**config.mk**
```make
export PLATFORM = ihp-sg13g2
export DESIGN_NAME = mem_interface_unit
export DESIGN_NICKNAME = d
export VERILOG_FILES = /design/src/rtl/mem_if_pkg.sv /design/src/rtl/mem_interface_unit_load_align.sv /design/src/rtl/mem_interface_unit.sv
export SDC_FILE = /design/constraint.sdc
export NUM_CORES = 1
export LEC_CHECK = 0
export ABC_AREA = 0
export BUFFER_PORTS_ARGS = -buffer_cell sg13g2_buf_2
export CAP_MARGIN = 20
export CORE_UTILIZATION = 57
export CTS_BUF_LIST = sg13g2_buf_8
export DETAILED_ROUTE_END_ITERATION = 10
export HOLD_SLACK_MARGIN = 0.1
export PLACE_DENSITY = 0.89
export SYNTH_ARGS = -nofsm -noshare
export SYNTH_HDL_FRONTEND = slang
export SYNTH_SLANG_ARGS = --single-unit
export TNS_END_PERCENT = 1
```
**constraint.sdc**
```tcl
create_clock -name clk -period 2.8 [get_ports clk]
set_input_delay 0 -clock clk [delete_from_list [all_inputs] [get_ports clk]]
set_output_delay 0 -clock clk [all_outputs]
set_load 0.02 [all_outputs]
```
**src/rtl/mem_if_pkg.sv**
```systemverilog
// Shared types and constants for the memory interface unit.
package mem_if_pkg;

    typedef enum logic [0:0] {
        IDLE,
        REQ
    } state_e;

    localparam int unsigned XLEN = 64;

    localparam logic [7:0] BE_LO  = 8'h0F;
    localparam logic [7:0] BE_HI  = 8'hF0;
    localparam logic [7:0] BE_ALL = 8'hFF;

    localparam int unsigned TIMEOUT_DEFAULT = 255;

endpackage

```
**src/rtl/mem_interface_unit_load_align.sv**
```systemverilog
// Read-data steering: picks the addressed 32-bit half for the IR and builds
// the MDR value (full doubleword, or sign-extended word).
module load_align
    import mem_if_pkg::*;
(
    input  logic [XLEN-1:0] rdata,
    input  logic            off2,
    input  logic            load_word,
    output logic [31:0]     ir_slice,
    output logic [XLEN-1:0] mdr_val
);

    // Select the word lane, then extend it for word loads
    always_comb begin
        ir_slice = off2 ? rdata[63:32] : rdata[31:0];
        mdr_val  = load_word ? {{(XLEN - 32){ir_slice[31]}}, ir_slice} : rdata;
    end

endmodule

```
**src/rtl/mem_interface_unit.sv**
```systemverilog
// Memory-side stage behind the multi-cycle controller: drives a shared
// instruction/data memory over req/ack, holds IR and MDR, stalls via busy.
// Optional build macro MEM_TIMEOUT_EN aborts a REQ after TIMEOUT cycles.
module mem_interface_unit #(
    parameter int unsigned XLEN    = mem_if_pkg::XLEN,
    parameter int unsigned ADDR_W  = 32,
    parameter int unsigned TIMEOUT = mem_if_pkg::TIMEOUT_DEFAULT
) (
    input  logic              clk,
    input  logic              rst,
    input  logic [ADDR_W-1:0] pc,
    input  logic [ADDR_W-1:0] alu_addr,
    input  logic              iord,
    input  logic              mem_read,
    input  logic              mem_write,
    input  logic              ir_write,
    input  logic              sw,
    input  logic              load_word,
    input  logic [XLEN-1:0]   store_data,
    output logic              busy,
    output logic              fault,
    output logic [31:0]       ir,
    output logic [XLEN-1:0]   mdr,
    output logic              m_req,
    output logic              m_we,
    output logic [ADDR_W-1:0] m_addr,
    output logic [XLEN-1:0]   m_wdata,
    output logic [XLEN/8-1:0] m_be,
    input  logic              m_ack,
    input  logic [XLEN-1:0]   m_rdata
);

    import mem_if_pkg::*;

    state_e            state_q;
    logic              ir_intent_q;
    logic              lw_q;
    logic              off2_q;

    logic [ADDR_W-1:0] addr_sel;
    logic              is_cmd;
    logic              is_word;
    logic              illegal;
    logic              legal;
    logic              expire;
    logic [XLEN/8-1:0] be_d;
    logic [XLEN-1:0]   wdata_d;
    logic [31:0]       ir_slice;
    logic [XLEN-1:0]   mdr_val;

    // Decode the incoming command: address, width, legality and bus lanes
    always_comb begin
        addr_sel = iord ? alu_addr : pc;
        is_cmd   = mem_read | mem_write;
        // Instruction fetches are always 32-bit, regardless of load_word
        is_word  = mem_write ? sw : (ir_write | load_word);
        illegal  = (mem_read & mem_write) |
                   (is_word ? (addr_sel[1:0] != 2'b00) : (addr_sel[2:0] != 3'b000));
        legal    = is_cmd & ~illegal;
        if (mem_write && sw) begin
            be_d    = addr_sel[2] ? BE_HI : BE_LO;
            wdata_d = {store_data[31:0], store_data[31:0]};
        end else if (mem_write) begin
            be_d    = BE_ALL;
            wdata_d = store_data;
        end else begin
            be_d    = BE_ALL;
            wdata_d = '0;
        end
    end

    // Stall while a legal command waits for acceptance or an access is open
    always_comb begin
        busy = ((state_q == IDLE) && legal) || ((state_q == REQ) && !m_ack && !expire);
    end

`ifdef MEM_TIMEOUT_EN
    localparam int unsigned CntW = ($clog2(TIMEOUT + 1) > 8) ? $clog2(TIMEOUT + 1) : 8;

    logic [CntW-1:0] cnt_q;

    // Count REQ cycles; expiry fires in the TIMEOUT-th REQ cycle
    assign expire = (state_q == REQ) && (cnt_q == CntW'(TIMEOUT - 1));

    // Restart the count on every access
    always_ff @(posedge clk) begin
        if (rst || state_q == IDLE) begin
            cnt_q <= '0;
        end else begin
            cnt_q <= cnt_q + 1'b1;
        end
    end
`else
    logic unused_timeout;

    assign expire         = 1'b0;
    assign unused_timeout = (TIMEOUT == 0);
`endif

    load_align u_load_align (
        .rdata     (m_rdata),
        .off2      (off2_q),
        .load_word (lw_q),
        .ir_slice  (ir_slice),
        .mdr_val   (mdr_val)
    );

    // Access FSM with registered bus outputs, IR/MDR and sticky fault
    always_ff @(posedge clk) begin
        if (rst) begin
            state_q     <= IDLE;
            m_req       <= 1'b0;
            m_we        <= 1'b0;
            m_addr      <= '0;
            m_wdata     <= '0;
            m_be        <= '0;
            ir_intent_q <= 1'b0;
            lw_q        <= 1'b0;
            off2_q      <= 1'b0;
            fault       <= 1'b0;
            ir          <= '0;
            mdr         <= '0;
        end else begin
            unique case (state_q)
                IDLE: begin
                    if (is_cmd && illegal) begin
                        fault <= 1'b1;
                    end else if (is_cmd) begin
                        m_addr      <= {addr_sel[ADDR_W-1:3], 3'b000};
                        m_we        <= mem_write;
                        m_be        <= be_d;
                        m_wdata     <= wdata_d;
                        ir_intent_q <= ir_write;
                        lw_q        <= load_word;
                        off2_q      <= addr_sel[2];
                        m_req       <= 1'b1;
                        state_q     <= REQ;
                    end
                end
                REQ: begin
                    // An ack in the expiry cycle takes priority over the abort
                    if (m_ack) begin
                        m_req   <= 1'b0;
                        m_we    <= 1'b0;
                        state_q <= IDLE;
                        if (!m_we && ir_intent_q) begin
                            ir <= ir_slice;
                        end else if (!m_we) begin
                            mdr <= mdr_val;
                        end
                    end else if (expire) begin
                        m_req   <= 1'b0;
                        m_we    <= 1'b0;
                        fault   <= 1'b1;
                        state_q <= IDLE;
                    end
                end
                default: state_q <= IDLE;
            endcase
        end
    end

endmodule

```
# Word level (Yosys, flattened, before mapping)
# Index checks and enable logic that the tools add are counted.
[op_classes]
eq_ne = 4
n_reduce_logical = 15
mux = 22
bitwise = 10
[ops]
columns = ["operator", "count"]
rows = [
  ["$mux W64", 3],
  ["$mux W32", 2],
  ["$mux W8", 2],
  ["$mux W1", 12],
  ["$reduce_and A3 Y1", 3],
  ["$ne A2 B2 Y1 const B", 3],
  ["$pmux W1 S2", 3],
  ["$logic_and A1 B1 Y1", 5],
  ["$not A1 Y1", 5],
  ["$reduce_and A4 Y1", 1],
  ["$or A1 B1 Y1", 3],
  ["$reduce_bool A3 Y1", 1],
  ["$and A1 B1 Y1", 2],
  ["$logic_not A1 Y1", 2],
  ["$ne A2 B1 Y1 const B", 1],
  ["$reduce_and A2 Y1", 1],
  ["$reduce_bool A2 Y1", 1],
  ["$logic_or A1 B1 Y1", 1],
]
[word_totals]
input_bits = 201
regBits = 204
word_cells = 63
output_inout_bits = 204

# Depth between registers and ports, before layout
# Gate-level depths: netlist (run 1).
[logic_depth]
word_depth = 8
mapped_depth = 8
depth_no_buf = 4

# Modules after synthesis
# From an unflattened synthesis (run 1), not the netlist that was laid out.
[unflattened]
hier_cells = 1179
hier_area_um2 = 20000.1
[modules_own_cells]
columns = ["module", "area_each_um2", "n_inst", "cells_each", "seq_area_each_um2"]
rows = [
  ["mem_interface_unit", 17937.1, 1, 1066, 9699.8],
  ["load_align", 2063.0, 1, 113, 0.0],
]

# Least setup slack after synthesis (run 1)
# OpenSTA, ideal clock, no wires.
[synth_path]
kind = "register to register"
startpoint = "reg m_we"
endpoint = "reg mdr[40]"
arrival_time_ns = 0.863
slack_ns = 1.811
setup_ns = 0.126
period_less_slack_ns = 0.989
stages_incl_launch_ff = 7
n_path_buf = 2
required_ns = 2.674
cell_sequence = "dfrbpq_1 > nand3b_1 > nor2_1 > buf_2 > buf_1 > nand3_1 > a21oi_1"
[synth_between]
elab_chain_len = 4
elab_cells_between_ends = 5
cone_classes = "bitwise (2); reduce/logical (3)"
[synth_lines]
columns = ["item", "line", "text"]
rows = [
  ["start: declaration", "mem_interface_unit.sv:25", "output logic m_we,"],
  ["start signal: assignment", "mem_interface_unit.sv:130", "m_we <= mem_write;"],
  ["$logic_not A1 Y1", "--", ""],
  ["$logic_and A1 B1 Y1", "mem_interface_unit.sv:146", "if (!m_we && ir_intent_q) begin"],
  ["$not A1 Y1 (no line)", "--", ""],
  ["$reduce_and A4 Y1 (no line) *", "--", ""],
  ["end signal: assignment", "mem_interface_unit.sv:149", "mdr <= mdr_val;"],
  ["end: declaration", "mem_interface_unit.sv:23", "output logic [XLEN-1:0] mdr,"],
]
# Every way passes the cells marked *; elsewhere a longest branch is shown, timed or not.
# A chain may end at the register's enable or synchronous reset.

# Worst setup path after layout (run 1)
[layout_path]
startpoint = "in mem_read"
endpoint = "reg m_addr[3]"
[layout_between]
elab_chain_len = 5
elab_cells_between_ends = 6
cone_classes = "bitwise (4); reduce/logical (2)"
[layout_lines]
columns = ["item", "line", "text"]
rows = [
  ["start: declaration", "mem_interface_unit.sv:14", "input logic mem_read,"],
  ["$and A1 B1 Y1", "mem_interface_unit.sv:57", "illegal = (mem_read & mem_write) |"],
  ["$or A1 B1 Y1", "mem_interface_unit.sv:57", ""],
  ["$logic_and A1 B1 Y1", "mem_interface_unit.sv:126", "if (is_cmd && illegal) begin"],
  ["$not A1 Y1 (no line)", "--", ""],
  ["$reduce_and A3 Y1 (no line) *", "--", ""],
  ["end signal: assignment", "mem_interface_unit.sv:129", "m_addr <= {addr_sel[ADDR_W-1:3], 3'b000};"],
  ["end: declaration", "mem_interface_unit.sv:26", "output logic [ADDR_W-1:0] m_addr,"],
]
# Marked as above.

==> qor.csv, run 1 <==
stage,metric,value,unit
worst_hold_path,hold path depth,4,
placed_design,placed insts,1802,
clocking,H-tree Lvls,5,
layout,Syn-to-layout area delta,50.65,%
worst_setup_path,crit start category,primary input,
worst_setup_path,Critical-path top delay cell,dlygate4sd3_1,
sta,Fin. Hold Viols,0,
global_routing,largest net degree at the start of global routing,17,
global_routing,vias in the first global route,12870,
routing,wl on Metal2,33830,um
yosys,largest cells by area after synthesis,"dfrbpq_1, mux2_1, nor2_1, nand2_1, nor2b_1",
global_routing,first-pass GRT wire length,105800,um
sta,Least-Margin Pin Slew,0.4789,ns
routing,Metal3 routed wirelength,28480,um
worst_setup_path,"Arr. time, crit path",2.37,ns
worst_setup_path,worst r2r path cells,7,
routing,Starting DRT DRC Count,1272,
die,Site Rows,48,
power,Power Density,242.3,nW/um^2
worst_setup_path,endpoint type of the worst setup path,flop,
power,worst vdd ir,3.387,mV
yosys,register area share after synthesis,49.52,%
worst_hold_path,hold endpoint,fault$_SDFFE_PP0P_,
clocking,CTS sink cnt,198,
global_routing,GRT Total Usage,19.54,%
worst_setup_path,Worst Path Buf+Inv,7,
yosys,leading area contributor after synthesis,dfrbpq_1,
layout,Layout Nets,2285,
die,TAP cells,0,
clocking,Max clock buf depth,3,
sta,FMAX,456.3,MHz
worst_setup_path,Top delay family on crit path,buffers and inverters,
worst_setup_path,"Critical Path, Cell by Cell",dlygate4sd3_1 -> buf_2 -> nor2_1 -> dlygate4sd3_1 -> nor2_1 -> nand4_1 -> buf_1 -> buf_1 -> buf_1 -> mux2_1 -> dlygate4sd3_1,
status,violated checks,max-fanout violations,
worst_setup_path,Crit Reg-Reg Endpoint,mdr[18]$_SDFFE_PP0P_,
sta,worst clock skew,0.01550,ns
sta,final setup TNS,0,ns
global_routing,GRT overflow,0,
yosys,Mapped Cells,1180,
routing,routed vias,13230,
die,Die Span X,220.4,um
clocking,CTS tree,done,
routing,drt first pass iters,5,
placed_design,GPL Wtd Cong,0.6240,
worst_setup_path,Critical Setup Path Class,in -> reg,
routing,DRT antenna net count,0,
die,core area,33530,um^2
die,io pins,405,
worst_setup_path,crit-path max FO,7,
placed_design,Buffers on Ports,401,
global_routing,initial antenna violation count,0,
routing,Remaining DRCs,0,
layout,Finished Layout Cells,2088,
sta,Slew headroom,80.90,%
status,status,"finished, violations left",
die,Initial Utilization,58.41,%
layout,share of cells above drive strength 1,21.60,%
sta,Fin Hold WS,0.1640,ns
routing,vias per cell,6.336,
sta,max-fanout violation count,1,
layout,Antenna diodes,0,
sta,final period utilization,78.27,%
sta,final worst path period need,2.192,ns
clocking,Clock transition at path regs,0.03,ns
clocking,CTS buffer count,49,
job,total of max-cap violations,0,
die,die area,48560,um^2
yosys,synthesized area,19590,um^2
yosys,Syn Area/Cell,16.60,um^2
power,leakage power,576.7,nW
yosys,commonest cells in the netlist,"dfrbpq_1, nor2_1, mux2_1",
sta,setup violators final,0,
yosys,Yosys reg bits,198,
worst_setup_path,r2r setup slk,0.87,ns
clocking,CTS root buf,buf_8,
sta,RSZ-0062 raised after global routing,no,
worst_hold_path,Hold Startpoint,alu_addr[1],
worst_setup_path,max incr delay on CP,0.39,ns
placed_design,DP HPWL,40920,um
sta,fin. max-slew vios,0,
routing,drt total wl,72760,um
yosys,"count leader, synth",dfrbpq_1,
worst_setup_path,Required @ worst endpoint,2.98,ns
clocking,PostCTS Resize Cnt,0,
clocking,clock latency on the worst-skew pair,0.31,ns
die,Die H,220.4,um
yosys,Synth top area share,49.52,%
routing,Metal4 Routed Length,10350,um
yosys,"Distinct cells, synth",26,
worst_hold_path,Hold Path Class,in -> reg,
routing,routed length per instance,34.85,um
worst_setup_path,worst flop-to-flop path startpoint,lw_q$_SDFFE_PP0P_,
yosys,Post-synth top flop,dfrbpq_1,
yosys,YS warnings,1,
-- logic make-up (layout without fill, tap and decap cells) --
| family | Yosys count | after routing | share of synthesized area, % |
|---|---|---|---|
| compound gates | 101 | 101 | 4.687 |
| buf+inv | 113 | 822 | 5.595 |
| flops | 198 | 198 | 49.52 |
| mux | 163 | 163 | 15.11 |
| other cells | 2 | 201 | 0.07411 |
| simple gates | 603 | 603 | 25.01 |
-- worst max path at each step --
stage	slack [ns]	cells past startpoint	endpoint	from
final	0.61	11	m_addr[3]$_SDFFE_PP0P_	mem_read
after global routing	0.51	11	m_addr[4]$_SDFFE_PP0P_	mem_read
after CTS	0.75	11	m_addr[4]$_SDFFE_PP0P_	mem_read
after detailed placement	1.12	9	m_addr[30]$_SDFFE_PP0P_	mem_write
after global placement	1.17	9	m_addr[29]$_SDFFE_PP0P_	mem_write
after floorplan	1.81	6	mdr[40]$_SDFFE_PP0P_	m_we$_SDFFE_PP0P_
-- flip-flops by register name, indices dropped and copies added, names as in the netlist --
signal / count
state_q: 1
ir_intent_q: 1
m_wdata: 64
m_addr: 29
off2_q: 1
m_req: 1
lw_q: 1
ir: 32
m_be: 2
fault: 1
m_we: 1
mdr: 64
-- per-layer routing --
| layer | track usage, % | share of wire [%] | vias to the layer above |
|---|---|---|---|
| Metal2 | 49.61 | 46 | 6303 |
| Metal3 | 26.40 | 39 | 1277 |
| Metal1 | - | - | 5632 |
| Metal4 | 5.239 | 14 | 18 |
| Metal5 | 0 | 0.14 | - |
-- layout by cell type (no fill, tap or decap), drive strengths merged --
cell           n
buf          582
dlygate4sd3  231
dfrbpq       198
tiehi        198
nor2         164
mux2         163
nand2        159
nor2b        103
a21oi         97
nor3          64
nand2b        38
or2           36
nand3         33
inv            9
o21ai          3
tielo          3
and2           2
a22oi          1
nand4          1
nand3b         1
and4           1
and3           1
-- area by class of cell --
class                   instances  area, um^2
flip-flops and latches        198        9700
multi-input cells             867        8776
repair buffers                764        8368
fillers                       835        4023
tie cells                     201        1459
clock buffers                  49        1156
clock inverters                 6       32.66
inverters                       3       16.33
-- metrics by stage --
step | utilization (%) | power (W) | setup WS (ns) | cell area [um^2]
6_report | 88.00 | 0.007151 | 0.6085 | 29510
5_1_grt | 88.00 | 0.007307 | 0.5147 | 29510
4_1_cts | 88.00 | 0.006980 | 0.7502 | 29510
3_5_place_dp | 73.21 | 0.004707 | 1.116 | 24550
3_3_place_gp | 73.21 | 0.004688 | 1.168 | 24550
2_1_floorplan | - | 0.004457 | 1.811 | 21030
-- worst register-to-register path, delay by kind of cell, from the launching register on --
| kind | cells | stage delay (ns) |
|---|---|---|
| buffers and inverters | 3 | 0.86 |
| and+or+nand+nor | 3 | 0.47 |
| DFF | 1 | 0.27 |
| muxes | 1 | 0.18 |
-- power by group --
group / internal (W) / switching, W
clock network: 0.00129 / 0.000876
logic: 0.000508 / 0.000478
registers: 0.00395 / 0.0000459
-- repair_timing --
item	in CTS	in global routing
hold endpoints to repair	196	0
hold buffers	231	0
setup buffers	0	0
(Power assumes the default switching activity.)
==> inputs of run 2 (changes only) <==
--- a/config.mk
+++ b/config.mk
@@ -5,14 +5,14 @@
 export SDC_FILE = /design/constraint.sdc
 export NUM_CORES = 1
 export LEC_CHECK = 0
-export ABC_AREA = 0
+export ABC_AREA = 1
 export BUFFER_PORTS_ARGS = -buffer_cell sg13g2_buf_2
 export CAP_MARGIN = 20
-export CORE_UTILIZATION = 57
+export CORE_UTILIZATION = 53
 export CTS_BUF_LIST = sg13g2_buf_8
 export DETAILED_ROUTE_END_ITERATION = 10
 export HOLD_SLACK_MARGIN = 0.1
-export PLACE_DENSITY = 0.89
+export PLACE_DENSITY = 0.84
 export SYNTH_ARGS = -nofsm -noshare
 export SYNTH_HDL_FRONTEND = slang
 export SYNTH_SLANG_ARGS = --single-unit
==> constraint.sdc (replaced) <==
create_clock -name clk -period 2.05 [get_ports clk]
set_input_delay 0 -clock clk [delete_from_list [all_inputs] [get_ports clk]]
set_output_delay 0 -clock clk [all_outputs]
set_load 0.02 [all_outputs]
==> run 2 against run 1 <==
- the run still ends with max-fanout violations unresolved
- clock-buffer cell count stayed put
- sequential share of layout area grew 1.2 points
- largest cell class unchanged
- total power rose by 36%
- sequential power is 37% higher
- first-iteration DRC count shrank 18%
==> qor.csv, run 2 <==
stage,metric,value,unit,change
status,status,"finished, violations left",,
status,violated checks,max-fanout violations,,
sta,fin. max-slew vios,0,,unchanged
worst_setup_path,crit start category,primary input,,
routing,drt first pass iters,4,,-1
global_routing,largest net degree at the start of global routing,17,,unchanged
global_routing,vias in the first global route,12430,,-3.4%
sta,post-layout worst setup margin,0.1385,ns,-0.4699 ns
yosys,leading area contributor after synthesis,dfrbpq_1,,
power,worst vdd ir,10.41,mV,+210%
worst_setup_path,worst r2r path cells,7,,unchanged
worst_hold_path,hold endpoint,off2_q$_SDFFE_PP0P_,,
layout,Layout Nets,2366,,+3.5%
placed_design,GPL Wtd Cong,0.6062,,-2.9%
global_routing,first-pass GRT wire length,95690,um,-9.6%
worst_setup_path,Required @ worst endpoint,2.24,ns,-0.74 ns
placed_design,DP HPWL,41020,um,+0.25%
worst_hold_path,Hold Path Class,in -> reg,,
yosys,Syn Area/Cell,14.96,um^2,-9.9%
layout,Antenna diodes,0,,unchanged
power,Sequential Power Share,56.7,%,+0.8 points
yosys,commonest cells in the netlist,"nand2_1, a21oi_1, dfrbpq_1",,
yosys,synthesized area,18940,um^2,-3.3%
yosys,Synth top area share,51.23,%,+1.7 points
layout,most frequent cells in the layout,"buf_2, nand2_1, a21oi_1, dlygate4sd3_1",,
sta,final setup TNS,0,ns,unchanged
routing,DRT antenna net count,0,,unchanged
sta,final worst path period need,1.911,ns,
yosys,Yosys reg bits,198,,unchanged
yosys,Post-synth top flop,dfrbpq_1,,
sta,Fin. Hold Viols,0,,unchanged
clocking,Max clock buf depth,3,,unchanged
clocking,CTS tree,done,,
sta,worst clock skew,0.01112,ns,-0.004379 ns
clocking,CTS sink cnt,198,,unchanged
die,Site Rows,49,,+2.1%
die,core area,34940,um^2,+4.2%
routing,wl on Metal2,31890,um,-5.7%
routing,vias per cell,5.940,,-6.3%
layout,"commonest non-fill, non-tap cell in the layout",buf_2,,
sta,Slew headroom,87.99,%,+7.1 points
global_routing,initial antenna violation count,0,,unchanged
clocking,post-CTS setup buffers,0,,unchanged
yosys,"Distinct cells, synth",23,,-12%
job,total of max-cap violations,0,,unchanged
yosys,register area share after synthesis,51.23,%,+1.7 points
worst_setup_path,endpoint type of the worst setup path,flop,,
yosys,YS warnings,1,,unchanged
routing,drt total wl,64880,um,-11%
routing,Remaining DRCs,0,,unchanged
die,Die Span X,224.0,um,+1.7%
global_routing,GRT overflow,0,,unchanged
clocking,H-tree Lvls,5,,unchanged
layout,Syn-to-layout area delta,50.52,%,about the same
power,Power Density,340.9,nW/um^2,+41%
worst_setup_path,Crit Reg-Reg Endpoint,m_wdata[23]$_SDFFE_PP0P_,,
layout,Largest regs,"m_wdata x64, mdr x64, ir x32",,
worst_setup_path,worst flop-to-flop path startpoint,state_q$_SDFF_PP0_,,
power,leakage power,676.3,nW,+17%
sta,Least-Margin Pin Slew,0.3010,ns,-0.1779 ns
yosys,largest cells by area after synthesis,"dfrbpq_1, a21oi_1, nand2_1, o21ai_1, nor2_1",,
sta,FMAX,523.2,MHz,
power,switch share,19.62,%,+0.045 points
layout,fin area,28500,um^2,-3.4%
clocking,CTS buffer count,49,,unchanged
clocking,Clock transition at path regs,0.03,ns,about the same
die,die area,50180,um^2,+3.3%
placed_design,Setup WS pre-CTS,0.5706,ns,-0.5459 ns
yosys,Mapped Cells,1266,,+7.3%
layout,share of cells above drive strength 1,21.62,%,+0.023 points
sta,setup violators final,0,,unchanged
die,Initial Utilization,54.19,%,-4.2 points
die,io pins,405,,unchanged
worst_setup_path,crit-path max FO,8,,+1
routing,Starting DRT DRC Count,1048,,-18%
sta,final period utilization,93.24,%,
worst_setup_path,Critical Setup Path Class,in -> reg,,
worst_hold_path,hold path depth,6,,+2
clocking,CTS root buf,buf_8,,
routing,routed vias,12880,,-2.6%
placed_design,placed inst area,23950,um^2,-2.4%
worst_setup_path,r2r setup slk,0.35,ns,-0.52 ns
worst_hold_path,Hold Startpoint,pc[0],,
power,Comb pwr share,13.4,%,-0.4 points
sta,max-fanout violation count,1,,unchanged
routing,Metal4 Routed Length,8235,um,-20%
power,clock power share,29.9,%,-0.4 points
routing,Metal3 routed wirelength,24700,um,-13%
sta,RSZ-0062 raised after global routing,no,,
clocking,clock latency on the worst-skew pair,0.31,ns,about the same
placed_design,Buffers on Ports,401,,unchanged
worst_setup_path,"Arr. time, crit path",2.10,ns,-0.27 ns
global_routing,GRT Total Usage,16.65,%,-2.9 points
yosys,"count leader, synth",nand2_1,,
die,Die H,224.0,um,+1.7%
power,Net Switching,0.001906,W,+36%
die,TAP cells,0,,unchanged
routing,routed length per instance,29.91,um,-14%
power,Power Internal,0.007808,W,+36%
## run 2: cell count changes in the layout (fill, tap and decap cells not counted), sizes merged, moves of 36 or more
cell    before  now
nand2b      38    2
nand2      159  245
or2         36    0
nor2       164  111
mux2       163   31
inv          9  107
a21oi       97  227
o21ai        3   98
nor3        64    0
nor2b      103   59
## run 2: critical path: stages
cell and delay, ns:
dlygate4sd3_1 0.37, buf_2 0.11, buf_1 0.17, nor2_1 0.18
nor2_1 0.08, nand2_1 0.04, nand3_1 0.26, buf_1 0.20
buf_1 0.15, a21oi_1 0.11, dlygate4sd3_1 0.39, nor2_1 0.04
## run 2: per-stage QoR
step	hold WS [ns]	power, W	utilization [%]	std cells
finish	0.1668	0.009715	81.57	2169
global route	0.1947	0.009981	81.57	2169
CTS	0.1031	0.009591	81.57	2169
detailed placement	0.1844	0.006500	68.54	1908
global placement	0.1857	0.006473	68.54	1908
floorplan	0.1099	0.006110	-	1465
## run 2: power by group through the flow
stage | Sequential [W] | Clock, W | Combinational [W]
finish | 0.00550 | 0.00291 | 0.00131
global route | 0.00551 | 0.00308 | 0.00140
CTS | 0.00550 | 0.00287 | 0.00122
detailed placement | 0.00555 | 0 | 0.000953
global placement | 0.00554 | 0 | 0.000931
floorplan | 0.00561 | 0 | 0.000495
## run 2: cell type report
cell class / instances / area (um^2)
clock buffers: 49 / 1156
clock inverters: 6 / 32.66
fillers: 1225 / 6439
inverters: 101 / 562.5
multi-input cells: 850 / 7434
flip-flops and latches: 198 / 9700
tie cells: 201 / 1459
repair buffers: 764 / 8158
## run 2: repair_timing
item | CTS | global route
gates resized for setup | 0 | 0
hold buffers | 206 | 0
hold endpoints to repair | 198 | 0
## run 2: worst max path at each step
| stage | start | endpoint | slack [ns] |
|---|---|---|---|
| 6_report | mem_write | m_wdata[23]$_SDFFE_PP0P_ | 0.14 |
| 5_1_grt | mem_write | m_wdata[23]$_SDFFE_PP0P_ | 0.08 |
| 4_1_cts | mem_write | m_wdata[16]$_SDFFE_PP0P_ | 0.25 |
| 3_5_place_dp | mem_write | m_addr[18]$_SDFFE_PP0P_ | 0.57 |
| 3_3_place_gp | mem_write | m_addr[18]$_SDFFE_PP0P_ | 0.65 |
| 2_1_floorplan | state_q$_SDFF_PP0_ | mdr[31]$_SDFFE_PP0P_ | 1.11 |
## run 2: routing by layer
| metal | global-route usage (%) | part of all wire, % | up-vias |
|---|---|---|---|
| Metal1 | - | - | 5885 |
| Metal2 | 43.90 | 49 | 6005 |
| Metal3 | 21.94 | 38 | 981 |
| Metal4 | 3.696 | 13 | 13 |
| Metal5 | 0 | 0.091 | - |
## run 2: logic make-up (layout without fill, tap and decap cells)
kind of cell	after synthesis	count (layout)	synth area share (%)
DFF	198	198	51.23
AOI/OAI and AO/OA	357	357	17.43
and+or+nand+nor	462	462	18.85
buffers and inverters	216	920	9.439
other	2	201	0.07666
muxes	31	31	2.971
